<file path="src/rtl/tone_period_meter_pkg.sv">
// ============================================================================
// tone_period_meter_pkg : shared state encoding and default width
// Rev 1.0
// ============================================================================
`default_nettype none

package tone_period_meter_pkg;

  localparam int c_DEFAULT_WIDTH = 16;

  typedef enum logic [1:0] {
    IDLE    = 2'd0,
    ARM     = 2'd1,
    MEASURE = 2'd2
  } state_t;

endpackage

`default_nettype wire

</file>
<file path="src/rtl/tone_period_meter_edge_sync.sv">
// ============================================================================
// tone_edge_sync : two-flop synchroniser plus history flop, rising-edge pulse
// Rev 1.0
// ============================================================================
`default_nettype none

module tone_edge_sync (
  input  logic clock,
  input  logic reset,
  input  logic i_Async,
  output logic o_Rise
);

  logic r_sync1;
  logic r_sync2;
  logic r_hist;

  always_ff @(posedge clock or posedge reset) begin
    if (reset) begin
      r_sync1 <= 1'b0;
      r_sync2 <= 1'b0;
      r_hist  <= 1'b0;
    end else begin
      r_sync1 <= i_Async;
      r_sync2 <= r_sync1;
      r_hist  <= r_sync2;
    end
  end

  assign o_Rise = r_sync2 & ~r_hist;

endmodule

`default_nettype wire

</file>
<file path="src/rtl/tone_period_meter.sv">
// ============================================================================
// tone_period_meter : measures rising-to-rising period of an async tone
// Rev 1.0
// ============================================================================
`default_nettype none

module tone_period_meter
  import tone_period_meter_pkg::*;
#(
  parameter int WIDTH = c_DEFAULT_WIDTH
) (
  input  logic             clock,
  input  logic             reset,
  input  logic             i_Enable,
  input  logic             i_Tone,
  output logic [WIDTH-1:0] o_Period,
  output logic             o_Valid,
  input  logic             i_Ready,
  output logic             o_Overrun,
  output logic             o_Timeout
);

  localparam logic [WIDTH-1:0] c_COUNT_ONE = WIDTH'(1);
  localparam logic [WIDTH-1:0] c_COUNT_MAX = '1;

  state_t           r_state;
  logic [WIDTH-1:0] r_count;
  logic [WIDTH-1:0] r_period;
  logic             r_valid;
  logic             r_overrun;
  logic             r_timeout;

  logic             w_rise;
  logic             w_capture;

  tone_edge_sync u_edge_sync (
    .clock   (clock),
    .reset   (reset),
    .i_Async (i_Tone),
    .o_Rise  (w_rise)
  );

  // Gating with i_Enable drops any edge coincident with the enable falling.
  assign w_capture = i_Enable && (r_state == MEASURE) && w_rise;

  always_ff @(posedge clock or posedge reset) begin
    if (reset) begin
      r_state   <= IDLE;
      r_count   <= '0;
      r_period  <= '0;
      r_valid   <= 1'b0;
      r_overrun <= 1'b0;
      r_timeout <= 1'b0;
    end else begin
      if (!i_Enable) begin
        r_state   <= IDLE;
        r_count   <= '0;
        r_overrun <= 1'b0;
        r_timeout <= 1'b0;
      end else begin
        case (r_state)
          IDLE: begin
            r_state <= ARM;
          end
          ARM: begin
            if (w_rise) begin
              r_state <= MEASURE;
              r_count <= c_COUNT_ONE;
            end
          end
          MEASURE: begin
            if (w_rise) begin
              r_count <= c_COUNT_ONE;
            end else if (r_count == c_COUNT_MAX) begin
              // Saturated without an edge: abandon this period and re-arm.
              r_timeout <= 1'b1;
              r_count   <= '0;
              r_state   <= ARM;
            end else begin
              r_count <= r_count + c_COUNT_ONE;
            end
          end
          default: begin
            r_state <= IDLE;
            r_count <= '0;
          end
        endcase
      end

      // A capture may replace the held result only if it is consumed this cycle.
      if (w_capture) begin
        if (!r_valid || i_Ready) begin
          r_period  <= r_count;
          r_valid   <= 1'b1;
          r_timeout <= 1'b0;
        end else begin
          r_overrun <= 1'b1;
        end
      end else if (r_valid && i_Ready) begin
        r_valid <= 1'b0;
      end
    end
  end

  assign o_Period  = r_period;
  assign o_Valid   = r_valid;
  assign o_Overrun = r_overrun;
  assign o_Timeout = r_timeout;

endmodule

`default_nettype wire
</file>
<file path="config.mk">
export PLATFORM = ihp-sg13g2
export DESIGN_NAME = tone_period_meter
export DESIGN_NICKNAME = d
export VERILOG_FILES = /design/src/rtl/tone_period_meter_pkg.sv /design/src/rtl/tone_period_meter_edge_sync.sv /design/src/rtl/tone_period_meter.sv
export SDC_FILE = /design/constraint.sdc
export NUM_CORES = 1
export LEC_CHECK = 0
export BUFFER_PORTS_ARGS = -buffer_cell sg13g2_buf_4
export CORE_MARGIN = 22
export CORE_UTILIZATION = 45
export DETAILED_ROUTE_END_ITERATION = 7
export PLACE_DENSITY = 0.66
export SLEW_MARGIN = 0
export SYNTH_ARGS = -nofsm -noshare
export SYNTH_HDL_FRONTEND = slang
export SYNTH_HIERARCHICAL = 1
export SYNTH_SLANG_ARGS = --single-unit
export TNS_END_PERCENT = 10
</file>
<file path="constraint.sdc">
create_clock -name clock -period 2.6 [get_ports clock]
set_clock_uncertainty 0.05 [all_clocks]
set_input_delay 0.39 -clock clock [delete_from_list [all_inputs] [get_ports clock]]
set_output_delay 0.39 -clock clock [all_outputs]
set_load 0.02 [all_outputs]
</file>
* After elaboration in Yosys (flattened, before gate mapping)
Cells that the tools add are included.
Storage, ports and cells: register bits 40, bits in latches 0, bits in writable memories 0, ROM bits 0, input port bits 5, output and inout port bits 19, word-level logic and storage cells 53, memories 0
Cells by class: add/sub/neg operators 1, multiply operators 0, div/mod/pow operators 0, order comparisons 0, equality and inequality tests 8, shifts and indexed selects 0, mux-type cells 22, bitwise logic cells 2, reductions and logical operators 11
Operators with widths (number):
- 2-to-1 mux 16 bit | 4
- one-hot mux 16 bit (3 select lines) | 1
- adder 16 x 1 -> 16 bit, second input constant | 1
- == test 16 bit, second input constant | 1
- 2-to-1 mux 1 bit | 12
- 2-to-1 mux 2 bit | 4
- != test 3 bit, second input constant | 2
- one-hot mux 2 bit (3 select lines) | 1
- AND reduction 2 bit | 3
- logical AND 1 bit | 3
- != test 3 x 2 -> 1 bit, second input constant | 1
- AND reduction 3 bit | 1
- == test 2 x 1 -> 1 bit, second input constant | 1
- == test 2 bit, second input constant | 1
- logical NOT 2 bit | 1
- != test 2 x 1 -> 1 bit, second input constant | 1
- != test 2 bit, second input constant | 1
- nonzero test 2 bit | 1
- bitwise AND 1 bit | 1
- logical NOT 1 bit | 1
- logical OR 1 bit | 1
- NOT 1 bit | 1

* Longest topological paths before layout
Gate-level depths: netlist (run 1).
depth in word-level cells 7, mapped depth 6, depth with buffers taken out 5

* Modules after synthesis
The synthesis (run 1) kept the hierarchy.
By module, submodules not included:
- tone_period_meter | times used 1, cells each 172, area an instance 3262.2 um^2, seq. area each 1812.6 um^2
- tone_edge_sync | times used 1, cells each 5, area an instance 165.1 um^2, seq. area each 147.0 um^2

* Least setup slack after synthesis (run 1)
No wires, ideal clock.
path kind input to register, start input i_Enable, end register r_period[9], in the netlist o_Period[9], setup time 122 ps, arrival time 1019 ps, data required time 2428 ps, setup slack 1409 ps, stages 4, buffers on the path 1, cells stage by stage inv_1 > nor3_2 > buf_8 > mux2_1
Between the ends: cells in the longest elaborated chain, start to end 3
Ends and longest elaborated chain:
- start: declaration | RTL line tone_period_meter.sv:14 | input logic i_Enable,
- logical AND 1 bit (2 in a row) | RTL line tone_period_meter.sv:44 | assign w_capture = i_Enable && (r_state == MEASURE) && w_rise;
- AND reduction 2 bit (no line)
- end signal: assignment | RTL line tone_period_meter.sv:93 | r_period <= r_count;
- end: declaration | RTL line tone_period_meter.sv:28 | logic [WIDTH-1:0] r_period;
Every way passes these cells. A chain may end at the register's enable or synchronous reset.

* Worst setup path in the final report (run 1)
start register r_state[1], end register r_period[5], in the netlist o_Period[5]
Between the ends: cells in the longest elaborated chain, start to end 4
Ends and longest elaborated chain:
- start: declaration | RTL line tone_period_meter.sv:26 | state_t r_state;
- start signal: assignment | RTL line tone_period_meter.sv:48 | r_state <= IDLE;
- start signal: assignment | RTL line tone_period_meter.sv:56 | r_state <= IDLE;
- start signal: assignment | RTL line tone_period_meter.sv:63 | r_state <= ARM;
- == test 2 bit | RTL line tone_period_meter.sv:44
- logical AND 1 bit (2 in a row) | RTL line tone_period_meter.sv:44
- AND reduction 2 bit (no line)
Every way passes these cells.

==> results.txt, run 1 <==
----------------------------------------------------
[Outcome]
  Status ... finished, final reports clean

[STA]
  Unrepaired setup endpoints after global routing ... no
  Count of final max-slew check failures ... 0
  Total negative slack for setup checks ... 0 ns
  Transition time at the pin with the least slew margin ... 0.4069 ns
  Highest clock rate ... 618.1 MHz
  Relative slew slack ... 83.77%
  Pins over their fanout limit ... 0
  Tmin final ... 1.618 ns
  Final count of negative-setup-slack endpoints ... 0
  Final worst-path cycle share ... 62.22%
  Hold slack final ... 0.1452 ns
  Final hold violation count ... 0

[Detailed routing]
  Routed vias/inst ... 6.888
  Antenna Nets Post-Route ... 0
  Routed wire length on Metal3 ... 2564 um
  Vias ... 1481
  Violation count after the first detailed-route iteration ... 113
  Pre-Repair DR Iteration Count ... 4
  Routed length on Metal4 ... 166 um
  Total detailed-routing wirelength ... 5805 um
  Number of design rule violations left after detail routing ... 0
  Metal2 routed wirelength after detailed routing ... 3074 um
  Average wire per standard cell ... 27.00 um

[Logic synthesis]
  Sequential area share after synthesis ... 57.17%
  Total of warnings raised by yosys ... 4
  Area of the mapped netlist ... 0.003427 mm^2
  Syn_nets ... 182
  Synth cell types ... 27
  Number of instances in the synthesized netlist ... 177
  Register bit count reported by yosys ... 40
  Syn avg cell area ... 19.36 um^2

[Global route]
  GRT Residual Overflow ... 0
  Metal3 Use GR ... 7.390%
  Maximum number of pins on one net before global-route repair ... 9
  Metal4 global-route usage ... 0.08054%
  GRT Max-Usage Layer ... Metal2
  Via count of the first global-routing pass ... 1470
  Metal2 track utilization from global routing ... 12.72%
  Global-route wire length before repair ... 9396 um
  All-layer global routing usage ... 4.883%
  Initial antenna violation count ... 0

[Power]
  Max VDD drop ... 3.162 mV
  Total leakage power ... 0.2294 uW
  Proportion of total power due to net switching ... 14.19%
  Switching power of the nets ... 162.5 uW
  Clock power share ... 22.4%
  Internal Dissipation ... 982.6 uW
  Power per cell area ... 293.5 mW/mm^2
  Post-route total power ... 1145 uW
  Share of total power in sequential cells ... 73.7%
  Relative contribution of combinational cells to total power ... 3.8%

[Hold path]
  Worst hold path stage count ... 0
  Class of the most critical hold timing path ... reg2reg

[Floorplanning]
  Die Span Y ... 131.3 um
  Total number of tap cells ... 0
  Die W ... 131.3 um
  Standard-cell rows ... 22
  Core area ... 0.007225 mm^2
  Die Footprint ... 0.01723 mm^2
  Effective utilization at floorplan ... 47.44%
  # IOs ... 24

[Setup path]
  Path type of the worst setup path ... reg2reg
  Critical path capture point type ... register
  Cell count of the worst reg-to-reg path ... 6
  Cell repeated most along the worst path ... buf_1
  Critical path's slowest cell ... nor3_2
  Data required time of the worst path ... 2.66 ns
  Kind of launch point of the worst setup path ... register
  Largest fanout on the critical path ... 8
  Data arrival time of the critical path ... 1.67 ns
  Worst stage delay on the critical path ... 0.25 ns
  Chain of cells forming the critical path ... nor2b_1 -> nand2_1 -> nor3_2 -> buf_1 -> buf_1 -> mux2_1

[Clock tree]
  Inserted Clock Buffers ... 9
  Number of buffers inserted for hold repair after clock tree synthesis ... 0
  Clock-pin slew of the registers on the worst-case setup and hold paths ... 0.04 ns
  Count of cells resized by post-cts repair ... 0
  # Post-CTS Setup Buffers ... 0
  CTS tree ... done
  Master cell of the clock root buffer ... buf_4
  H-tree depth reported by CTS ... 3
  Clk Latency, worst-skew pair ... 0.22 ns
  Buffer levels on the longest clock path ... 2
  Clock Sinks ... 40

[Cells and area]
  Commonest non-fill, non-tap cell in the layout ... dfrbpq_1
  Final nets ... 222
  Post-Route Utilization ... 54.02%
  Final non-filler cell area ... 0.003903 mm^2
  Signed area change from the synthesized netlist to the final layout ... 13.87%
  Antenna cell count ... 0
  Fraction of final layout cells with drive strength greater than 1 ... 16.74%
  Layout fillers ... 391
  Most frequent cells in the layout ... dfrbpq_1 (40), buf_4 (32), mux2_1 (18), o21ai_1 (18), inv_1 (14)

[Placement]
  Total placed instance area ... 0.003772 mm^2
  Gp weighted congestion ... 0.4940
  Post-DP HPWL ... 4414 um
  Number of I/O port buffers ... 23

[Run]
  Count of maximum capacitance violations ... 0

----------------------------------------------------
-- routing by layer --
metal / share of wire (%) / vias to the layer above
Metal1: - / 746
Metal2: 53 / 689
Metal3: 44 / 46
Metal4: 2.9 / 0
Metal5: 0 / -
-- worst paths after layout --
kind	startpoint	endpoint	slack (ns)
worst max-delay path	r_state[1]	o_Period[5]	0.98
worst min-delay path	u_edge_sync/r_sync1	u_edge_sync/r_sync2	0.15
worst max register to register	r_state[1]	o_Period[5]	0.98
worst min register to register	u_edge_sync/r_sync1	u_edge_sync/r_sync2	0.15
max in group asynchronous	reset	r_count[7]	1.39
min in group asynchronous	reset	u_edge_sync/r_sync2	0.35
-- worst max-delay path, delay by kind of cell, from the launching register on --
family,cells,cell delay (ns)
flops,1,0.23
mux,1,0.21
simple gates,3,0.55
buf+inv,2,0.47
-- registers in the layout, indices dropped and copies added, names as in the netlist --
| register | count |
|---|---|
| u_edge_sync/r_hist | 1 |
| o_Valid | 1 |
| o_Overrun | 1 |
| o_Period | 16 |
| o_Timeout | 1 |
| r_state | 2 |
| u_edge_sync/r_sync1 | 1 |
| u_edge_sync/r_sync2 | 1 |
| r_count | 16 |
-- Yosys cell counts, drive strengths merged --
master	number	area, um^2
and3	4	50.80
nor2	8	61.69
nor2b	3	30.84
o21ai	18	163.3
nand4	8	87.09
dfrbpq	40	1960
a221oi	1	14.52
nand3	7	63.50
nand3b	1	12.70
a21o	8	101.6
nand2b	4	36.29
nor3	7	78.02
buf	6	76.20
a21oi	5	45.36
or2	1	9.072
nand2	10	72.58
nor4	4	43.55
and4	3	43.55
a22oi	3	32.55
mux2	18	326.6
inv	14	76.20
and2	3	27.22
xor2	1	14.52
-- stage by stage --
step | setup slack (ns) | instances
floorplan | 1.309 | 177
global placement | 0.9948 | 206
detailed placement | 0.9295 | 206
finish | 0.9822 | 215
global route | 0.8919 | 215
CTS | 0.9966 | 215
-- cells by family after synthesis --
kind of cell / after synthesis / synth area share [%]
mux: 18 / 9.529
flops: 40 / 57.17
buf+inv: 20 / 4.447
simple gates: 63 / 18.00
xor+xnor: 1 / 0.4235
compound gates: 35 / 10.43
-- power groups by stage --
stage | Clock, uW | Combinational [uW] | Sequential (uW)
CTS | 266 | 44.1 | 844
floorplan | 0 | 29.0 | 855
finish | 257 | 43.7 | 845
global placement | 0 | 42.3 | 854
detailed placement | 0 | 43.9 | 854
global route | 287 | 48.5 | 844
-- layout make-up --
class                           count  area (um^2)  area share (%)
Clock buffer                        9        130.6           3.347
Sequential cell                    40         1960           50.21
Multi-Input combinational cell    117         1315           33.71
Inverter                           14        76.20           1.953
Timing Repair Buffer               35        420.9           10.79
(Power assumes the default switching activity.)
==> inputs of run 2 (changes only) <==
==> constraint.sdc (replaced) <==
create_clock -name clock -period 1.6 [get_ports clock]
set_clock_uncertainty 0.05 [all_clocks]
set_input_delay 0.24 -clock clock [delete_from_list [all_inputs] [get_ports clock]]
set_output_delay 0.24 -clock clock [all_outputs]
set_load 0.02 [all_outputs]
==> run 2 against run 1 <==
  * Largest power group unchanged
  * Sequential share of layout area down 0.28 points
  * Core utilization up 0.30 points
  * Flip-flop and latch count unchanged
  * Non-clock buffer count up 2
  * Count of clock-buffer cells in the layout unchanged
  * First-iteration DRC count down 39%
  * Critical endpoint is now o_Period[10]
  * Power up 62%
  * Maximum frequency up 16%
  * Clock power up 61%
  * Setup slack worse by 0.78 ns
  * Via count down 4.6%
==> results.txt, run 2 (synthesis results as in run 1) <==
----------------------------------------------------
[Clock tree]
  Clock-pin slew of the registers on the worst-case setup and hold paths ... 0.04 ns (about the same)
  Master cell of the clock root buffer ... buf_4 (unchanged)
  Buffer levels on the longest clock path ... 2 (unchanged)
  CTS tree ... done (unchanged)
  H-tree depth reported by CTS ... 3 (unchanged)
  Inserted Clock Buffers ... 9 (unchanged)
  Clk Latency, worst-skew pair ... 0.22 ns (about the same)
  # Post-CTS Setup Buffers ... 0 (unchanged)
  Count of cells resized by post-cts repair ... 0 (unchanged)
  Number of buffers inserted for hold repair after clock tree synthesis ... 0 (unchanged)
  Clock Sinks ... 40 (unchanged)

[Detailed routing]
  Number of design rule violations left after detail routing ... 0 (unchanged)
  Total detailed-routing wirelength ... 5569 um (was 5805 um)
  Pre-Repair DR Iteration Count ... 4 (unchanged)
  Vias ... 1413 (was 1481)
  Routed vias/inst ... 6.512 (was 6.888)
  Violation count after the first detailed-route iteration ... 69 (was 113)
  Average wire per standard cell ... 25.66 um (was 27.00 um)
  Antenna Nets Post-Route ... 0 (unchanged)

[Outcome]
  Status ... finished, final reports clean (unchanged)

[Setup path]
  Critical path's slowest cell ... nor3_2 (unchanged)
  Largest delay contributor family on the critical path ... simple AND/OR/NAND/NOR gates (unchanged)
  Chain of cells forming the critical path ... nor2b_1 -> nand2_1 -> nor3_2 -> buf_2 -> mux2_1 (was nor2b_1 -> nand2_1 -> nor3_2 -> buf_1 -> buf_1 -> mux2_1)
  Data required time of the worst path ... 1.65 ns (was 2.66 ns)
  Worst stage delay on the critical path ... 0.29 ns (was 0.25 ns)
  Critical path capture point type ... register (unchanged)
  Path type of the worst setup path ... reg2reg (unchanged)
  Data arrival time of the critical path ... 1.45 ns (was 1.67 ns)
  Largest fanout on the critical path ... 8 (unchanged)
  Kind of launch point of the worst setup path ... register (unchanged)
  Buffers plus inverters on the worst setup path ... 1 (was 2)

[Power]
  Post-route total power ... 1859 uW (was 1145 uW)
  Total leakage power ... 0.2287 uW (was 0.2294 uW)
  Max VDD drop ... 2.739 mV (was 3.162 mV)
  Power per cell area ... 473.8 mW/mm^2 (was 293.5 mW/mm^2)

[Placement]
  Placement Setup Slack ... 0.2164 ns (was 0.9295 ns)
  Gp weighted congestion ... 0.4933 (was 0.4940)
  Number of I/O port buffers ... 23 (unchanged)
  Post-DP HPWL ... 4246 um (was 4414 um)
  Total placed instance area ... 0.003794 mm^2 (was 0.003772 mm^2)

[Floorplanning]
  Die W ... 131.3 um (unchanged)
  Die Footprint ... 0.01723 mm^2 (unchanged)
  Effective utilization at floorplan ... 47.44% (unchanged)
  Total number of tap cells ... 0 (unchanged)
  # IOs ... 24 (unchanged)
  Die Span Y ... 131.3 um (unchanged)
  Core area ... 0.007225 mm^2 (unchanged)
  Standard-cell rows ... 22 (unchanged)

[STA]
  Unrepaired setup endpoints after global routing ... no (unchanged)
  Relative slew slack ... 86.34% (was 83.77%)
  Pins over their fanout limit ... 0 (unchanged)
  Final count of negative-setup-slack endpoints ... 0 (unchanged)
  Transition time at the pin with the least slew margin ... 0.3426 ns (was 0.4069 ns)
  Count of final max-slew check failures ... 0 (unchanged)
  Final worst-path cycle share ... 87.31% (was 62.22%)
  Total negative slack for setup checks ... 0 ns (unchanged)
  Final hold violation count ... 0 (unchanged)
  Worst path setup slack after routing ... 0.2030 ns (was 0.9822 ns)
  Highest clock rate ... 715.8 MHz (was 618.1 MHz)
  Tmin final ... 1.397 ns (was 1.618 ns)

[Global route]
  GRT Residual Overflow ... 0 (unchanged)
  Via count of the first global-routing pass ... 1500 (was 1470)
  Initial antenna violation count ... 0 (unchanged)
  Maximum number of pins on one net before global-route repair ... 9 (unchanged)
  All-layer global routing usage ... 4.616% (was 4.883%)
  Global-route wire length before repair ... 9007 um (was 9396 um)

[Run]
  Count of maximum capacitance violations ... 0 (unchanged)

[Cells and area]
  Final nets ... 224 (was 222)
  Post-Route Utilization ... 54.32% (was 54.02%)
  Signed area change from the synthesized netlist to the final layout ... 14.51% (was 13.87%)
  Antenna cell count ... 0 (unchanged)
  Final non-filler cell area ... 0.003925 mm^2 (was 0.003903 mm^2)
  Most frequent cells in the layout ... dfrbpq_1 (40), buf_4 (32), mux2_1 (18), o21ai_1 (18), inv_1 (14) (unchanged)
  Fraction of final layout cells with drive strength greater than 1 ... 18.43% (was 16.74%)
  Commonest non-fill, non-tap cell in the layout ... dfrbpq_1 (unchanged)

[Hold path]
  Class of the most critical hold timing path ... in2reg (was reg2reg)

----------------------------------------------------
## run 2: cell count changes in the layout (fill, tap and decap cells not counted)
cell	delta
buf_1	-2
buf_2	+4
## run 2: layout make-up
class / instances / area (um^2)
fillers: 392 / 3300
flip-flops and latches: 40 / 1960
multi-input cells: 117 / 1315
repair buffers: 37 / 442.7
clock buffers: 9 / 130.6
inverters: 14 / 76.20
## run 2: report_power, final
group          total [uW]  internal, uW  switching [uW]
sequential           1370          1370            7.23
clock                 415           206             209
combinational        72.4          27.6            44.8
## run 2: path summary, 6_finish.rpt
check / from / endpoint / slack, ns / depth (start not counted)
min in group asynchronous: reset / u_edge_sync/r_sync1 / 0.22 / 2
max in group asynchronous: reset / o_Period[12] / 0.82 / 4
worst min-delay path: i_Tone / u_edge_sync/r_sync1 / 0.05 / 1
worst min register to register: u_edge_sync/r_sync1 / u_edge_sync/r_sync2 / 0.15 / 0
worst max register to register: r_state[1] / o_Period[10] / 0.20 / 5
worst max-delay path: r_state[1] / o_Period[10] / 0.20 / 5
## run 2: metal layers
layer   vias up  wire [um]  GRT usage (%)
Metal4        0        215         0.1611
Metal2      624       2888          11.68
Metal5        -          0              0
Metal1      748          -              -
Metal3       41       2466          7.186
## run 2: per-stage QoR
| step | hold WS, ns | std cells |
|---|---|---|
| global route | 0.02921 | 217 |
| finish | 0.05333 | 217 |
| floorplan | 0.1336 | 177 |
| CTS | 0.04382 | 217 |
| global placement | 0.1361 | 208 |
| detailed placement | 0.1342 | 208 |
==> inputs of run 3 (changes only) <==
--- a/config.mk
+++ b/config.mk
@@ -6,10 +6,12 @@
 export NUM_CORES = 1
 export LEC_CHECK = 0
 export BUFFER_PORTS_ARGS = -buffer_cell sg13g2_buf_4
+export CELL_PAD_IN_SITES_DETAIL_PLACEMENT = 0
+export CELL_PAD_IN_SITES_GLOBAL_PLACEMENT = 1
 export CORE_MARGIN = 22
 export CORE_UTILIZATION = 45
 export DETAILED_ROUTE_END_ITERATION = 7
-export PLACE_DENSITY = 0.66
+export PLACE_DENSITY_LB_ADDON = 0.1
 export SLEW_MARGIN = 0
 export SYNTH_ARGS = -nofsm -noshare
 export SYNTH_HDL_FRONTEND = slang
==> run 3 against run 2 <==
  * Count of clock-buffer cells in the layout did not move
  * Die area stayed put
  * Clock power barely moved
  * Maximum frequency grew 0.76%
  * Sequential power barely moved
  * Sequential share of layout area about the same
  * Register-to-register slack hardly changed
  * Critical path depth is the same
==> results.txt, run 3 (synthesis results as in run 1) <==
----------------------------------------------------
[Cells and area]
  Signed area change from the synthesized netlist to the final layout ... 14.61% (was 14.51%)
  Most frequent cells in the layout ... dfrbpq_1 (40), buf_4 (32), mux2_1 (18), o21ai_1 (18), inv_1 (14) (unchanged)
  Commonest non-fill, non-tap cell in the layout ... dfrbpq_1 (unchanged)
  Antenna cell count ... 0 (unchanged)
  Fraction of final layout cells with drive strength greater than 1 ... 17.43% (was 18.43%)
  Layout fillers ... 398 (was 392)
  Final cell count without fillers ... 218 (was 217)
  Final nets ... 225 (was 224)

[Clock tree]
  # Post-CTS Setup Buffers ... 0 (unchanged)
  Buffer levels on the longest clock path ... 2 (unchanged)
  H-tree depth reported by CTS ... 3 (unchanged)
  Count of cells resized by post-cts repair ... 0 (unchanged)
  Clock-pin slew of the registers on the worst-case setup and hold paths ... 0.04 ns (about the same)
  Number of buffers inserted for hold repair after clock tree synthesis ... 0 (unchanged)
  CTS tree ... done (unchanged)
  Clock Sinks ... 40 (unchanged)
  Master cell of the clock root buffer ... buf_4 (unchanged)
  Inserted Clock Buffers ... 9 (unchanged)
  Clk Latency, worst-skew pair ... 0.23 ns (was 0.22 ns)

[Power]
  Internal Dissipation ... 1599 uW (was 1598 uW)
  Relative contribution of combinational cells to total power ... 3.9% (about the same)
  Switching power of the nets ... 260.4 uW (was 260.6 uW)
  Proportion of total power due to net switching ... 14.01% (was 14.02%)
  Clock power share ... 22.3% (about the same)
  Total leakage power ... 0.2255 uW (was 0.2287 uW)
  Power per cell area ... 473.3 mW/mm^2 (was 473.8 mW/mm^2)
  Max VDD drop ... 2.701 mV (was 2.739 mV)
  Share of total power in sequential cells ... 73.8% (about the same)

[Setup path]
  Largest fanout on the critical path ... 8 (unchanged)
  Data required time of the worst path ... 1.66 ns (was 1.65 ns)
  Data arrival time of the critical path ... 1.45 ns (about the same)
  Critical path capture point type ... register (unchanged)
  R2r setup slk ... 0.21 ns (was 0.20 ns)
  Path type of the worst setup path ... reg2reg (unchanged)
  Launch instance of the worst register-to-register path ... r_state[1] (unchanged)
  Cell count of the worst reg-to-reg path ... 5 (unchanged)
  CP Launch Point ... r_state[1] (unchanged)
  End of the worst register-to-register path ... o_Period[7] (was o_Period[10])
  Capture point of the critical path ... o_Period[7] (was o_Period[10])
  Kind of launch point of the worst setup path ... register (unchanged)

[Detailed routing]
  Violation count after the first detailed-route iteration ... 129 (was 69)
  Antenna Nets Post-Route ... 0 (unchanged)
  Vias ... 1422 (was 1413)
  Total detailed-routing wirelength ... 5603 um (was 5569 um)
  Pre-Repair DR Iteration Count ... 4 (unchanged)
  Number of design rule violations left after detail routing ... 0 (unchanged)
  Average wire per standard cell ... 25.70 um (was 25.66 um)
  Routed vias/inst ... 6.523 (was 6.512)

[Global route]
  Maximum number of pins on one net before global-route repair ... 9 (unchanged)
  Initial antenna violation count ... 0 (unchanged)
  Via count of the first global-routing pass ... 1431 (was 1500)
  Global-route wire length before repair ... 8992 um (was 9007 um)
  GRT Residual Overflow ... 0 (unchanged)
  All-layer global routing usage ... 4.709% (was 4.616%)

[Floorplanning]
  Die Span Y ... 131.3 um (unchanged)
  # IOs ... 24 (unchanged)
  Core area ... 0.007225 mm^2 (unchanged)
  Die Footprint ... 0.01723 mm^2 (unchanged)
  Die W ... 131.3 um (unchanged)
  Effective utilization at floorplan ... 47.44% (unchanged)
  Total number of tap cells ... 0 (unchanged)
  Standard-cell rows ... 22 (unchanged)

[Placement]
  Gp weighted congestion ... 0.4858 (was 0.4933)
  Post-DP HPWL ... 4334 um (was 4246 um)
  Placed cells ... 209 (was 208)
  Number of I/O port buffers ... 23 (unchanged)

[STA]
  Highest clock rate ... 721.2 MHz (was 715.8 MHz)
  Final worst-path cycle share ... 86.66% (was 87.31%)
  Pins over their fanout limit ... 0 (unchanged)
  Total negative slack for setup checks ... 0 ns (unchanged)
  Final count of negative-setup-slack endpoints ... 0 (unchanged)
  Relative slew slack ... 84.52% (was 86.34%)
  Final hold violation count ... 0 (unchanged)
  Transition time at the pin with the least slew margin ... 0.3881 ns (was 0.3426 ns)
  Unrepaired setup endpoints after global routing ... no (unchanged)
  Count of final max-slew check failures ... 0 (unchanged)
  Tmin final ... 1.386 ns (was 1.397 ns)

[Run]
  Count of maximum capacitance violations ... 0 (unchanged)

[Outcome]
  Status ... finished, final reports clean (unchanged)

[Hold path]
  Class of the most critical hold timing path ... in2reg (unchanged)

----------------------------------------------------
-- run 3: cell types whose count changed in the layout (fill, tap and decap cells not counted) --
cell   change
buf_2      -2
buf_1      +3
-- run 3: per-stage QoR --
| stage | area, um^2 | utilization (%) | hold WS, ns | total power (uW) | setup WS (ns) |
|---|---|---|---|---|---|
| 6_report | 3928 | 54.37 | 0.04811 | 1859 | 0.2135 |
| 5_1_grt | 3928 | 54.37 | 0.01868 | 1919 | 0.1100 |
| 4_1_cts | 3928 | 54.37 | 0.04007 | 1873 | 0.2064 |
| 3_5_place_dp | 3798 | 52.56 | 0.1361 | 1461 | 0.2155 |
| 3_3_place_gp | 3798 | 52.56 | 0.1360 | 1460 | 0.2171 |
| 2_1_floorplan | 3427 | - | 0.1336 | 1436 | 0.4500 |
-- run 3: layer usage --
| metal | wire [um] | track usage, % |
|---|---|---|
| Metal2 | 2951 | 11.68 |
| Metal3 | 2586 | 7.634 |
| Metal4 | 66 | 0 |
| Metal5 | 0 | 0 |
-- run 3: final cells by class --
cell class / instances / area (um^2) / area share, %
timing repair buffer: 38 / 446.3 / 11.36
sequential: 40 / 1960 / 49.88
inverter: 14 / 76.20 / 1.940
clock buffer: 9 / 130.6 / 3.326
multi-input combinational: 117 / 1315 / 33.49
-- run 3: power groups by stage --
stage | Clock (uW) | Sequential [uW] | Combinational (uW)
2_1_floorplan | 0 | 1390 | 47.1
3_3_place_gp | 0 | 1390 | 72.3
3_5_place_dp | 0 | 1390 | 73.3
4_1_cts | 428 | 1370 | 73.8
5_1_grt | 467 | 1370 | 80.5
6_report | 414 | 1370 | 72.7
-- run 3: critical path, cell delays in order (launching register included) --
cell      delay (ns)
dfrbpq_1        0.22
nor2b_1         0.17
nand2_1         0.11
nor3_2          0.24
buf_1           0.27
mux2_1          0.21
-- run 3: how the worst min path moves through the flow --
stage,endpoint,startpoint,cells past startpoint
floorplan,u_edge_sync/r_sync2,u_edge_sync/r_sync1,0
global placement,u_edge_sync/r_sync2,u_edge_sync/r_sync1,0
detailed placement,u_edge_sync/r_sync2,u_edge_sync/r_sync1,0
CTS,u_edge_sync/r_sync1,i_Tone,1
global route,u_edge_sync/r_sync1,i_Tone,1
finish,u_edge_sync/r_sync1,i_Tone,1
